===== config.mk =====
export PLATFORM = ihp-sg13g2
export DESIGN_NAME = uart_tx_fifo
export DESIGN_NICKNAME = d
export VERILOG_FILES = /design/src/rtl/uart_pkg.sv /design/src/rtl/uart_fifo.sv /design/src/rtl/uart_tx_fifo.sv
export SDC_FILE = /design/constraint.sdc
export NUM_CORES = 1
export LEC_CHECK = 0
export ABC_AREA = 0
export ABC_CLOCK_PERIOD_IN_PS = 2400
export BUFFER_PORTS_ARGS = -buffer_cell sg13g2_buf_1
export CAP_MARGIN = 0
export CORE_UTILIZATION = 40
export CTS_CLUSTER_DIAMETER = 60
export DETAILED_ROUTE_END_ITERATION = 10
export GPL_TIMING_DRIVEN = 1
export PLACE_DENSITY_LB_ADDON = 0.08
export SYNTH_ARGS = -nofsm -noshare
export SYNTH_HDL_FRONTEND = slang
export SYNTH_SLANG_ARGS = --single-unit

===== constraint.sdc =====
create_clock -name CLK -period 2.4 [get_ports CLK]
set_input_delay 0.12 -clock CLK [delete_from_list [all_inputs] [get_ports CLK]]
set_output_delay 0.12 -clock CLK [all_outputs]
set_load 0.005 [all_outputs]

===== src/rtl/uart_pkg.sv =====
// uart_pkg: shared parity constants, transmitter state type and baud divisor helper.
package uart_pkg;

    localparam int PARITY_NONE = 0;
    localparam int PARITY_EVEN = 1;
    localparam int PARITY_ODD  = 2;

    typedef enum logic [2:0] {IDLE, START, DATA, PARITY, STOP} uart_state_e;

    // Returns clock cycles per line bit, or 0 when the divisor is unusable (< 2).
    function automatic int ticks_per_bit(input int clk_hz, input int baud);
        return (baud > 0 && clk_hz / baud >= 2) ? clk_hz / baud : 0;
    endfunction

endpackage


===== src/rtl/uart_fifo.sv =====
// uart_fifo: single-clock circular FIFO with wrap-bit pointers and first-word fall-through read.
//   clk_i, rst_ni      clock, asynchronous active-low reset
//   push_i, data_i     write strobe and word (ignored while full)
//   pop_i, data_o      read strobe (ignored while empty) and head word
//   full_o, empty_o    status
//   count_o            words held
module uart_fifo #(
    parameter int Width = 8,
    parameter int Depth = 16
) (
    input  logic                   clk_i,
    input  logic                   rst_ni,
    input  logic                   push_i,
    input  logic [Width-1:0]       data_i,
    input  logic                   pop_i,
    output logic [Width-1:0]       data_o,
    output logic                   full_o,
    output logic                   empty_o,
    output logic [$clog2(Depth):0] count_o
);
    localparam int AW = $clog2(Depth);

    if (Depth < 2 || (Depth & (Depth - 1)) != 0) begin : g_bad_depth
        $error("uart_fifo: Depth must be a power of two >= 2");
    end

    logic [AW:0]      wptr_q, wptr_d, rptr_q, rptr_d;
    logic [Width-1:0] mem_q [Depth];
    logic             do_push, do_pop;

    assign full_o  = (wptr_q[AW] != rptr_q[AW]) && (wptr_q[AW-1:0] == rptr_q[AW-1:0]);
    assign empty_o = wptr_q == rptr_q;
    assign count_o = wptr_q - rptr_q;
    assign data_o  = mem_q[rptr_q[AW-1:0]];
    assign do_push = push_i && !full_o;
    assign do_pop  = pop_i && !empty_o;
    assign wptr_d  = do_push ? wptr_q + (AW+1)'(1) : wptr_q;
    assign rptr_d  = do_pop ? rptr_q + (AW+1)'(1) : rptr_q;

    always_ff @(posedge clk_i or negedge rst_ni) begin
        if (!rst_ni) begin
            wptr_q <= '0;
            rptr_q <= '0;
        end else begin
            wptr_q <= wptr_d;
            rptr_q <= rptr_d;
        end
    end

    always_ff @(posedge clk_i) begin
        if (do_push) mem_q[wptr_q[AW-1:0]] <= data_i;
    end

endmodule


===== src/rtl/uart_tx_fifo.sv =====
// uart_tx_fifo: buffered UART transmitter with configurable data width, parity and stop bits.
//   CLK, RST           clock, asynchronous active-low reset
//   i_valid, i_data    write strobe and word, accepted when o_ready
//   o_ready            FIFO not full
//   o_tx               serial line, idle high
//   o_busy             frame on the line
//   o_count            words queued, excluding the frame in flight
module uart_tx_fifo
    import uart_pkg::*;
#(
    parameter int ClockFrequency = 50_000_000,
    parameter int BaudRate       = 115200,
    parameter int DataBits       = 8,
    parameter int ParityMode     = 0,
    parameter int StopBits       = 1,
    parameter int FifoDepth      = 16
) (
    input  logic                       CLK,
    input  logic                       RST,
    input  logic                       i_valid,
    input  logic [DataBits-1:0]        i_data,
    output logic                       o_ready,
    output logic                       o_tx,
    output logic                       o_busy,
    output logic [$clog2(FifoDepth):0] o_count
);
    localparam int Ticks = ticks_per_bit(ClockFrequency, BaudRate);
    localparam int TW    = $clog2(Ticks);
    localparam int BW    = $clog2(DataBits + 1);
    localparam logic [TW-1:0] TickLast = TW'(Ticks - 1);
    localparam logic [BW-1:0] DataLast = BW'(DataBits - 1);
    localparam logic [BW-1:0] StopLast = BW'(StopBits - 1);

    if (Ticks < 2 || DataBits < 5 || DataBits > 9 || ParityMode < PARITY_NONE ||
        ParityMode > PARITY_ODD || StopBits < 1 || StopBits > 2) begin : g_bad_cfg
        $error("uart_tx_fifo: illegal parameter set");
    end

    uart_state_e         state_q, state_d;
    logic [TW-1:0]       tick_q, tick_d;
    logic [BW-1:0]       bit_q, bit_d;
    logic [DataBits-1:0] shift_q, shift_d, fifo_data;
    logic                par_q, par_d, tx_q, tx_d, busy_q, busy_d;
    logic                pop, full, empty, tick_wrap;

    uart_fifo #(.Width(DataBits), .Depth(FifoDepth)) u_fifo (
        .clk_i  (CLK),
        .rst_ni (RST),
        .push_i (i_valid),
        .data_i (i_data),
        .pop_i  (pop),
        .data_o (fifo_data),
        .full_o (full),
        .empty_o(empty),
        .count_o(o_count)
    );

    assign o_ready   = !full;
    assign o_tx      = tx_q;
    assign o_busy    = busy_q;
    assign tick_wrap = tick_q == TickLast;

    always_comb begin
        state_d = state_q;
        shift_d = shift_q;
        par_d   = par_q;
        pop     = 1'b0;
        case (state_q)
            IDLE:   pop = !empty;
            START:  if (tick_wrap) state_d = DATA;
            DATA: begin
                if (tick_wrap) begin
                    shift_d = shift_q >> 1;
                    if (bit_q == DataLast) state_d = (ParityMode != PARITY_NONE) ? PARITY : STOP;
                end
            end
            PARITY: if (tick_wrap) state_d = STOP;
            STOP: begin
                if (tick_wrap && bit_q == StopLast) begin
                    pop     = !empty;
                    state_d = IDLE;
                end
            end
            default: state_d = IDLE;
        endcase
        // A pop from IDLE or from the last stop cycle starts the next frame immediately.
        if (pop) begin
            state_d = START;
            shift_d = fifo_data;
            par_d   = (^fifo_data) ^ (ParityMode == PARITY_ODD);
        end
        tick_d = (state_q == IDLE || tick_wrap) ? '0 : tick_q + TW'(1);
        bit_d  = (state_d != state_q) ? '0 : tick_wrap ? bit_q + BW'(1) : bit_q;
        // Line level is registered from the next state so each bit holds exactly Ticks cycles.
        tx_d   = (state_d == START) ? 1'b0 :
                 (state_d == DATA) ? shift_d[0] :
                 (state_d == PARITY) ? par_d : 1'b1;
        busy_d = state_d != IDLE;
    end

    always_ff @(posedge CLK or negedge RST) begin
        if (!RST) begin
            state_q <= IDLE;
            tick_q  <= '0;
            bit_q   <= '0;
            shift_q <= '0;
            par_q   <= 1'b0;
            tx_q    <= 1'b1;
            busy_q  <= 1'b0;
        end else begin
            state_q <= state_d;
            tick_q  <= tick_d;
            bit_q   <= bit_d;
            shift_q <= shift_d;
            par_q   <= par_d;
            tx_q    <= tx_d;
            busy_q  <= busy_d;
        end
    end

endmodule


==> results of run 1 <==
## flip-flops by register name, summed over array words and instances (netlist names)
register,flops
bit_q,4
state_q,3
u_fifo.rptr_q,5
u_fifo.wptr_q,5
tick_q,9
par_q,1
o_busy,1
u_fifo.mem_q,128
shift_q,8
o_tx,1
## Yosys cell counts
library cell  number  share of area [%]
nor3_1             5               0.32
buf_2              7               0.44
xnor2_1           21                2.1
dfrbpq_1         165                 56
nand3b_1           2               0.18
or3_1              2               0.18
xor2_1            16                1.6
a21oi_1            8               0.51
mux4_1            34                9.0
nand2_1           27                1.4
and4_1             2               0.20
nand2b_1           9               0.57
a21o_1             2               0.18
or4_1              1               0.10
tiehi              1              0.051
and3_2             1              0.089
nor2_1            30                1.5
buf_1             23                1.2
or2_1              2               0.13
nor4_2             2               0.30
a221oi_1           2               0.20
and2_1             9               0.57
nand3_1            7               0.44
mux2_1           130                 16
o21ai_1            8               0.51
nor4_1             1              0.076
nand4_1            2               0.15
inv_1              8               0.30
nor2_2             2               0.15
a22oi_1           14                1.1
nor2b_1           10               0.63
nand2_2            1              0.076
buf_8              2               0.33
buf_4             24                2.4
and3_1             1              0.089
## per-layer routing
layer	vias up	part of all wire [%]	global-route usage, %
Metal1	2502	-	-
Metal2	2165	53	16.4
Metal3	53	46	11.3
Metal4	0	0.90	0
Metal5	-	0	0
## logic make-up (layout without fill, tap and decap cells)
kind of cell,after synthesis,in the layout,share of synthesized area [%]
compound gates,34,34,2.45
other cells,1,128,0.0507
flops,165,165,56.4
buf+inv,64,143,4.67
mux,164,164,25.5
simple gates,116,116,7.14
xor+xnor,37,37,3.75
## power groups by stage
stage | combinational, mW | clock, mW | sequential [mW]
finish | 3.09 | 2.89 | 5.90
floorplan | 2.61 | 0 | 5.70
detailed placement | 3.11 | 0 | 5.94
global route | 3.38 | 3.05 | 6.00
global placement | 3.10 | 0 | 5.91
CTS | 3.14 | 2.93 | 5.92
## worst paths after layout
path / startpoint / to / slack [ps] / cells after the start
max in group asynchronous: RST / par_q / 1660 / 4
hold / removal: i_data[3] / u_fifo.mem_q[12][3] / 9 / 2
hold reg to reg: u_fifo.rptr_q[4] / u_fifo.rptr_q[4] / 290 / 1
setup reg to reg: u_fifo.rptr_q[2] / par_q / 480 / 8
setup / recovery: u_fifo.rptr_q[2] / par_q / 480 / 8
min in group asynchronous: RST / tick_q[6] / 50 / 1
## final cells by class
| class | instances | area (um^2) | area share [%] |
|---|---|---|---|
| clock inverters | 5 | 27.2 | 0.162 |
| multi-input cells | 351 | 5570 | 33.1 |
| inverters | 8 | 43.5 | 0.259 |
| repair buffers | 81 | 668 | 3.97 |
| clock buffers | 49 | 1500 | 8.94 |
| flip-flops and latches | 165 | 8080 | 48.1 |
| tie cells | 128 | 929 | 5.52 |
## worst reg2reg max path, stage delays in order, from the launching register on
cell and delay (ps):
dfrbpq_1 290, buf_1 240, buf_1 290, mux4_1 200
a221oi_1 300, xnor2_1 170, xnor2_1 120, xnor2_1 110
mux2_1 100
==> flow_metrics.tcl, run 1 <==
set metrics [dict create \
    status "finished with violations" \
    violations "fanout limit" \
    rows 49 \
    drv_fanout 1 \
    power_density_nw_per_um2 706 \
    startpoint_type "register" \
    fmaxAchievable_mhz 519 \
    pwr-share-clk_pct 24.3 \
    final_common_cell "dfrbpq_1" \
    yosysSeqAreaShare_pct 56.4 \
    combinationalPowerShare_pct 26.0 \
    clock_path_buffers 3 \
    period_share_pct 80.2 \
    synth_seq_cells 165 \
    num_io_pins 19 \
    dr_wl_metal3_um 11600 \
    cts_setup_buffers 0 \
    finalHoldViolations 0 \
    fillerInstances 1943 \
    die_height_um 224 \
    grt_pass1_wl_um 38100 \
    drt_wl_total_um 25000 \
    crit_top_cell "xnor2_1" \
    nWellTaps 0 \
    worst_ep_arrival_time_ps 2180 \
    h-tree-depth 5 \
    ys_types 35 \
    antenna_cells 0 \
    p_sw_mw 2.67 \
    stdcell_area_um2 16800 \
    coreArea_um2 34900 \
    finalPower_mw 11.9 \
    route.vias.total 4720 \
    dp_slack_ps 455 \
    dp_hpwl_um 18100 \
    cts_hold_buf 5 \
    cp_max_fo 7 \
    max_slew_margin_pct 84.8 \
    required_ps 2650 \
    internal-power_mw 9.20 \
    avgSynthCellArea_um2 24.7 \
    crit_path_end_kind "register" \
    dr.pass1.iters 4 \
    maxCapViolations 0 \
    post-route-util_pct 48.1 \
    grt_usage_pct 6.79 \
    hold_class "input port to register" \
    gr-total-overflow 0 \
    ctsResizeCount 0 \
    drcViolationCount 0 \
    crit_family "buffers and inverters" \
    yosysWarnings 1 \
    grt_pass1_vias 5198 \
    layoutNonFillerInstCount 787 \
    nets 795 \
    route.metal4.wl_um 224 \
    vdd_drop_max_mv 6.19 \
    maxSlewViolCount 0 \
    layout_common_cells "dfrbpq_1, mux2_1, tiehi" \
    insertion_delay_ps 370 \
    post_dp_cell_area_um2 15200 \
    placed_cells 728 \
    clock_sinks 165 \
    finalSetupTns_ps 0 \
    drive_gt1_share_pct 7.37 \
    skew_ps 3.64 \
    fin_ws_ps 475 \
    crit_buf_inv 2 \
    dieArea_um2 50300 \
    synth_area_um2 14300 \
    drt-metal2-wl_um 13200 \
    start_util_pct 41.0 \
    synthCells 581 \
    worstMarginPinSlew_ps 382 \
    ant_nets 0 \
    area_growth_pct 17.4 \
    slowest_delay_ps 300 \
    tritoncts "built" \
    setup_viol 0 \
    worstPathCellList "buf_1, buf_1, mux4_1, a221oi_1, xnor2_1, xnor2_1, xnor2_1, mux2_1" \
    switching_share_pct 22.5 \
    drt_iter0_drc 199 \
    leakagePower_nw 1240 \
    viasPerCell 6.00 \
    grt_max_degree 17 \
    io_buffers 18 \
    cts-root-buf "buf_8" \
    timing.hold.ws_ps 9.00 \
    cts_buffers 49 \
    critPathKind "register to register" \
    wl_per_cell_um 31.7 \
    cts.clk_slew.worst_paths_ps 30 \
    antenna_found_initial 0 \
    fp.dieW_um 224 \
    place.gp.congestion 0.459 \
    seqPwrFrac_pct 49.7 \
    rsz0062_at_grt "false" \
    cp_slowest_cell "a221oi_1" \
    layout_min_cycle_time_ps 1920 \
]
Note: power is estimated with default switching activity, not from simulation.
==> run 2: changes to the inputs <==
--- a/config.mk
+++ b/config.mk
@@ -6,7 +6,7 @@
 export NUM_CORES = 1
 export LEC_CHECK = 0
 export ABC_AREA = 0
-export ABC_CLOCK_PERIOD_IN_PS = 2400
+export ABC_CLOCK_PERIOD_IN_PS = 1900
 export BUFFER_PORTS_ARGS = -buffer_cell sg13g2_buf_1
 export CAP_MARGIN = 0
 export CORE_UTILIZATION = 40
==> constraint.sdc (replaced) <==
create_clock -name CLK -period 1.9 [get_ports CLK]
set_input_delay 0.095 -clock CLK [delete_from_list [all_inputs] [get_ports CLK]]
set_output_delay 0.095 -clock CLK [all_outputs]
set_load 0.005 [all_outputs]
==> run 2 against run 1 <==
  * The flow still finishes with violations (fanout limit)
  * Worst hold slack improved by 59 ps
  * Core utilization up 0.42 points
  * Combinational power increased by 28%
  * Fmax is 8.8% higher
  * Via count is 0.25% higher
  * Final area is 0.86% higher
  * Final cell count grew 1.9%
  * Routed wire length fell by 0.28%
  * Critical endpoint unchanged
  * Largest cell class unchanged
==> flow_metrics.tcl, run 2 (synthesis results as in run 1) <==
set metrics [dict create \
    dp_hpwl_um 18300 \
    finalHoldViolations 0 \
    drv_fanout 1 \
    r2r_cells 7 \
    required_ps 2150 \
    grt_util_metal4_pct 0 \
    largest_reg_flops 128 \
    leakagePower_nw 1240 \
    grt_pass1_vias 5412 \
    grt_most_used_layer "Metal2" \
    nWellTaps 0 \
    period_share_pct 93.1 \
    hold_class "input port to async pin" \
    layout_min_cycle_time_ps 1770 \
    worst_ep_arrival_time_ps 2020 \
    num_io_pins 19 \
    finalSetupTns_ps 0 \
    drt_iter0_drc 156 \
    cts_buffers 49 \
    grt_max_degree 17 \
    route.vias.total 4732 \
    setup_viol 0 \
    clock_sinks 165 \
    status "finished with violations" \
    tritoncts "built" \
    violations "fanout limit" \
    post-route-util_pct 48.6 \
    layout_common_cells "dfrbpq_1, mux2_1, tiehi" \
    h-tree-depth 5 \
    antenna_found_initial 0 \
    r2r-end "par_q" \
    r2r_setup_slack_ps 130 \
    place.gp.congestion 0.462 \
    skew_ps 4.78 \
    start_util_pct 41.0 \
    final_common_cell "dfrbpq_1" \
    io_buffers 18 \
    worstMarginPinSlew_ps 316 \
    area_growth_pct 18.4 \
    cp_max_fo 8 \
    gr-usage-metal2_pct 16.1 \
    maxCapViolations 0 \
    max_slew_margin_pct 87.4 \
    dieArea_um2 50300 \
    gr-total-overflow 0 \
    post_dp_cell_area_um2 15300 \
    nets 810 \
    fmaxAchievable_mhz 565 \
    clock_path_buffers 3 \
    grt_usage_pct 6.80 \
    r2r_start "u_fifo.rptr_q[2]" \
    drive_gt1_share_pct 9.10 \
    viasPerCell 5.90 \
    stdcell_area_um2 17000 \
    grt_use_metal3_pct 11.6 \
    crit_path_end_kind "register" \
    power_density_nw_per_um2 886 \
    drcViolationCount 0 \
    insertion_delay_ps 370 \
    vdd_drop_max_mv 15.9 \
    placed_cells 740 \
    layoutNonFillerInstCount 802 \
    cts.clk_slew.worst_paths_ps 30 \
    startpoint_type "register" \
    ant_nets 0 \
    cts-root-buf "buf_8" \
    fp.dieW_um 224 \
    critPathKind "register to register" \
    drt_wl_total_um 24900 \
    antenna_cells 0 \
    grt_pass1_wl_um 38500 \
    rsz0062_at_grt "false" \
    coreArea_um2 34900 \
    die_height_um 224 \
    maxSlewViolCount 0 \
    wl_per_cell_um 31.0 \
    rows 49 \
    dr.pass1.iters 4 \
]
-- run 2: cell count changes in the layout (fill, tap and decap cells not counted) --
cell | previous run | this run
buf_8 | 35 | 33
dlygate4sd3_1 | 5 | 8
buf_2 | 1 | 16
buf_4 | 0 | 2
buf_1 | 73 | 70
-- run 2: report_power, final --
part	switching (mW)	internal (mW)
clock	1.12	2.50
combinational	1.63	2.32
sequential	0.621	6.83
total	3.37	11.7
-- run 2: layout make-up --
cell class              instances  area [um^2]
tie cells                     128          929
multi-input cells             351         5570
clock buffers                  49         1500
repair buffers                 96          813
flip-flops and latches        165         8080
inverters                       8         43.5
clock inverters                 5         27.2
fillers                      1909        18000
-- run 2: through the flow --
step / power, mW / worst slack (ps) / hold WS, ps
2_1_floorplan: 10.5 / 475 / 192
3_3_place_gp: 11.5 / 98.0 / 279
3_5_place_dp: 11.5 / 128 / 281
4_1_cts: 15.1 / 48.6 / 49.3
5_1_grt: 15.7 / 8.82 / 60.0
6_report: 15.0 / 130 / 67.6
-- run 2: critical path: stages (launching register included) --
cell	delay [ps]
dfrbpq_1	320
buf_1	330
mux4_1	240
mux4_1	290
xor2_1	130
xnor2_1	120
xnor2_1	110
mux2_1	110
-- run 2: worst max path at each step --
stage	to	start	slack, ps	depth (start not counted)
final	par_q	u_fifo.rptr_q[2]	130	7
after global routing	o_count[4]	u_fifo.rptr_q[1]	9	9
after CTS	o_count[4]	u_fifo.rptr_q[1]	50	9
after detailed placement	par_q	u_fifo.rptr_q[0]	130	7
after global placement	par_q	u_fifo.rptr_q[0]	100	7
after floorplan	par_q	u_fifo.rptr_q[0]	480	8
-- run 2: per-layer routing --
layer | wire [um] | up-vias
Metal1 | - | 2528
Metal2 | 13000 | 2187
Metal3 | 11700 | 17
Metal4 | 177 | 0
Metal5 | 0 | -
-- run 2: repair_timing --
action | in CTS | in global routing
setup endpoints to repair | 0 | 1
hold buffers | 8 | 0
endpoints found under the hold margin | 18 | 0
setup buffers | 0 | 0
gates resized for setup | 0 | 2
==> run 3: changes to the inputs <==
--- a/config.mk
+++ b/config.mk
@@ -6,7 +6,7 @@
 export NUM_CORES = 1
 export LEC_CHECK = 0
 export ABC_AREA = 0
-export ABC_CLOCK_PERIOD_IN_PS = 1900
+export ABC_CLOCK_PERIOD_IN_PS = 2050
 export BUFFER_PORTS_ARGS = -buffer_cell sg13g2_buf_1
 export CAP_MARGIN = 0
 export CORE_UTILIZATION = 40
==> constraint.sdc (replaced) <==
create_clock -name CLK -period 2.05 [get_ports CLK]
set_input_delay 0.1025 -clock CLK [delete_from_list [all_inputs] [get_ports CLK]]
set_output_delay 0.1025 -clock CLK [all_outputs]
set_load 0.005 [all_outputs]
==> run 3 against run 2 <==
  * The run still ends with fanout limit unresolved
  * Worst hold slack got worse by 56 ps
  * Routed wire length up 1.0%
  * Worst setup slack improved by 48 ps
  * Core utilization shrank 0.068 points
  * Combinational power fell by 5.6%
  * Final cell count shrank 0.62%
  * Sequential share of layout area up 0.066 points
  * Clock skew is essentially flat
  * Clock power is 6.9% lower
  * Count of clock-buffer cells in the layout unchanged
  * Fmax is 5.5% lower
  * Critical path type unchanged
  * Critical endpoint unchanged
==> flow_metrics.tcl, run 3 (synthesis results as in run 1) <==
set metrics [dict create \
    max_slew_margin_pct 84.0 \
    start_util_pct 41.0 \
    cts.clk_slew.worst_paths_ps 30 \
    final_common_cell "dfrbpq_1" \
    cp_max_fo 8 \
    cp_slowest_cell "mux4_1" \
    period_share_pct 91.3 \
    setup_viol 0 \
    num_io_pins 19 \
    io_buffers 18 \
    grt_pass1_vias 5251 \
    antenna_cells 0 \
    dr.pass1.iters 4 \
    nWellTaps 0 \
    maxSlewViolCount 0 \
    rsz0062_at_grt "false" \
    layout_min_cycle_time_ps 1870 \
    crit_buf_inv 2 \
    violations "fanout limit" \
    leakagePower_nw 1240 \
    vdd_drop_max_mv 11.5 \
    drv_fanout 1 \
    antenna_found_initial 0 \
    slowest_delay_ps 300 \
    fillerInstances 1918 \
    startpoint "u_fifo.rptr_q[0]" \
    maxCapViolations 0 \
    route.vias.total 4782 \
    insertion_delay_ps 370 \
    power_density_nw_per_um2 825 \
    worstMarginPinSlew_ps 401 \
    ctsResizeCount 0 \
    worst_ep_arrival_time_ps 2120 \
    skew_ps 5.18 \
    h-tree-depth 5 \
    die_height_um 224 \
    r2r_setup_slack_ps 180 \
    hold_class "input port to register" \
    cts_buffers 49 \
    drt_wl_total_um 25100 \
    crit_path_end_kind "register" \
    dp_hpwl_um 18400 \
    dieArea_um2 50300 \
    grt_pass1_wl_um 38000 \
    place.gp.congestion 0.461 \
    largest_reg_flops 128 \
    coreArea_um2 34900 \
    r2r_cells 8 \
    finalHoldViolations 0 \
    crit_path_end "par_q" \
    ant_nets 0 \
    clock_path_buffers 3 \
    viasPerCell 6.00 \
    drive_gt1_share_pct 8.91 \
    critPathKind "register to register" \
    wl_per_cell_um 31.6 \
    required_ps 2300 \
    cts-root-buf "buf_8" \
    rows 49 \
    clock_sinks 165 \
    area_growth_pct 18.3 \
    grt_max_degree 17 \
    finalPower_mw 14.0 \
    startpoint_type "register" \
    fp.dieW_um 224 \
    status "finished with violations" \
    fmaxAchievable_mhz 534 \
    nets 805 \
    r2r_start "u_fifo.rptr_q[0]" \
    gr-total-overflow 0 \
    grt_usage_pct 6.72 \
    crit_family "multiplexers" \
    layout_common_cells "dfrbpq_1, mux2_1, tiehi" \
    worstPathCellList "buf_2, buf_2, mux4_1, mux4_1, xor2_1, xnor2_1, xnor2_1, mux2_1" \
    path_depth 8 \
    drt_iter0_drc 227 \
    r2r-end "par_q" \
    finalSetupTns_ps 0 \
    tritoncts "built" \
    drcViolationCount 0 \
]
-- run 3: changes by cell type in the layout (fill, tap and decap cells not counted), sizes merged --
cell         before  now
buf             137  133
dlygate4sd3       8    7
-- run 3: per-layer routing --
| layer | vias up | wire length (um) | global-route usage [%] |
|---|---|---|---|
| Metal1 | 2523 | - | - |
| Metal2 | 2227 | 12900 | 15.9 |
| Metal3 | 32 | 12000 | 11.4 |
| Metal4 | 0 | 272 | 0 |
| Metal5 | - | 0 | 0 |
-- run 3: layout make-up --
| type | count | area, um^2 | share of cell area [%] |
|---|---|---|---|
| Clock buffer | 49 | 1500 | 8.88 |
| Inverter | 8 | 43.5 | 0.257 |
| Clock inverter | 5 | 27.2 | 0.161 |
| Multi-Input combinational cell | 351 | 5570 | 32.9 |
| Timing Repair Buffer | 91 | 789 | 4.66 |
| Tie cell | 128 | 929 | 5.48 |
| Sequential cell | 165 | 8080 | 47.7 |
-- run 3: worst min-delay path by stage --
stage	startpoint	to	slack (ps)	cells past startpoint
after floorplan	RST	bit_q[0]	200	0
after global placement	u_fifo.rptr_q[4]	u_fifo.rptr_q[4]	280	1
after detailed placement	u_fifo.rptr_q[4]	u_fifo.rptr_q[4]	280	1
after CTS	i_data[0]	u_fifo.mem_q[12][0]	0.5	2
after global routing	i_data[0]	u_fifo.mem_q[12][0]	1	2
final	i_data[0]	u_fifo.mem_q[12][0]	10	2
-- run 3: metrics by stage --
stage	cell area [um^2]	utilization, %	cells	setup WS [ps]	hold WS (ps)
2_1_floorplan	15200	-	708	625	200
3_3_place_gp	15300	43.8	736	177	280
3_5_place_dp	15300	43.8	736	194	281
4_1_cts	16900	48.5	797	174	0.504
5_1_grt	16900	48.5	797	65.3	0.979
6_report	16900	48.5	797	178	12.0
-- run 3: power breakdown --
part           switching, mW  internal, mW
Clock                   1.06          2.32
Sequential             0.534          6.33
Combinational           1.58          2.15
Total                   3.17          10.8
-- run 3: what timing repair did --
action,in CTS,in global routing
endpoints found under the setup margin,0,0
setup buffers,0,0
hold buffers,7,0
hold endpoints to repair,18,0
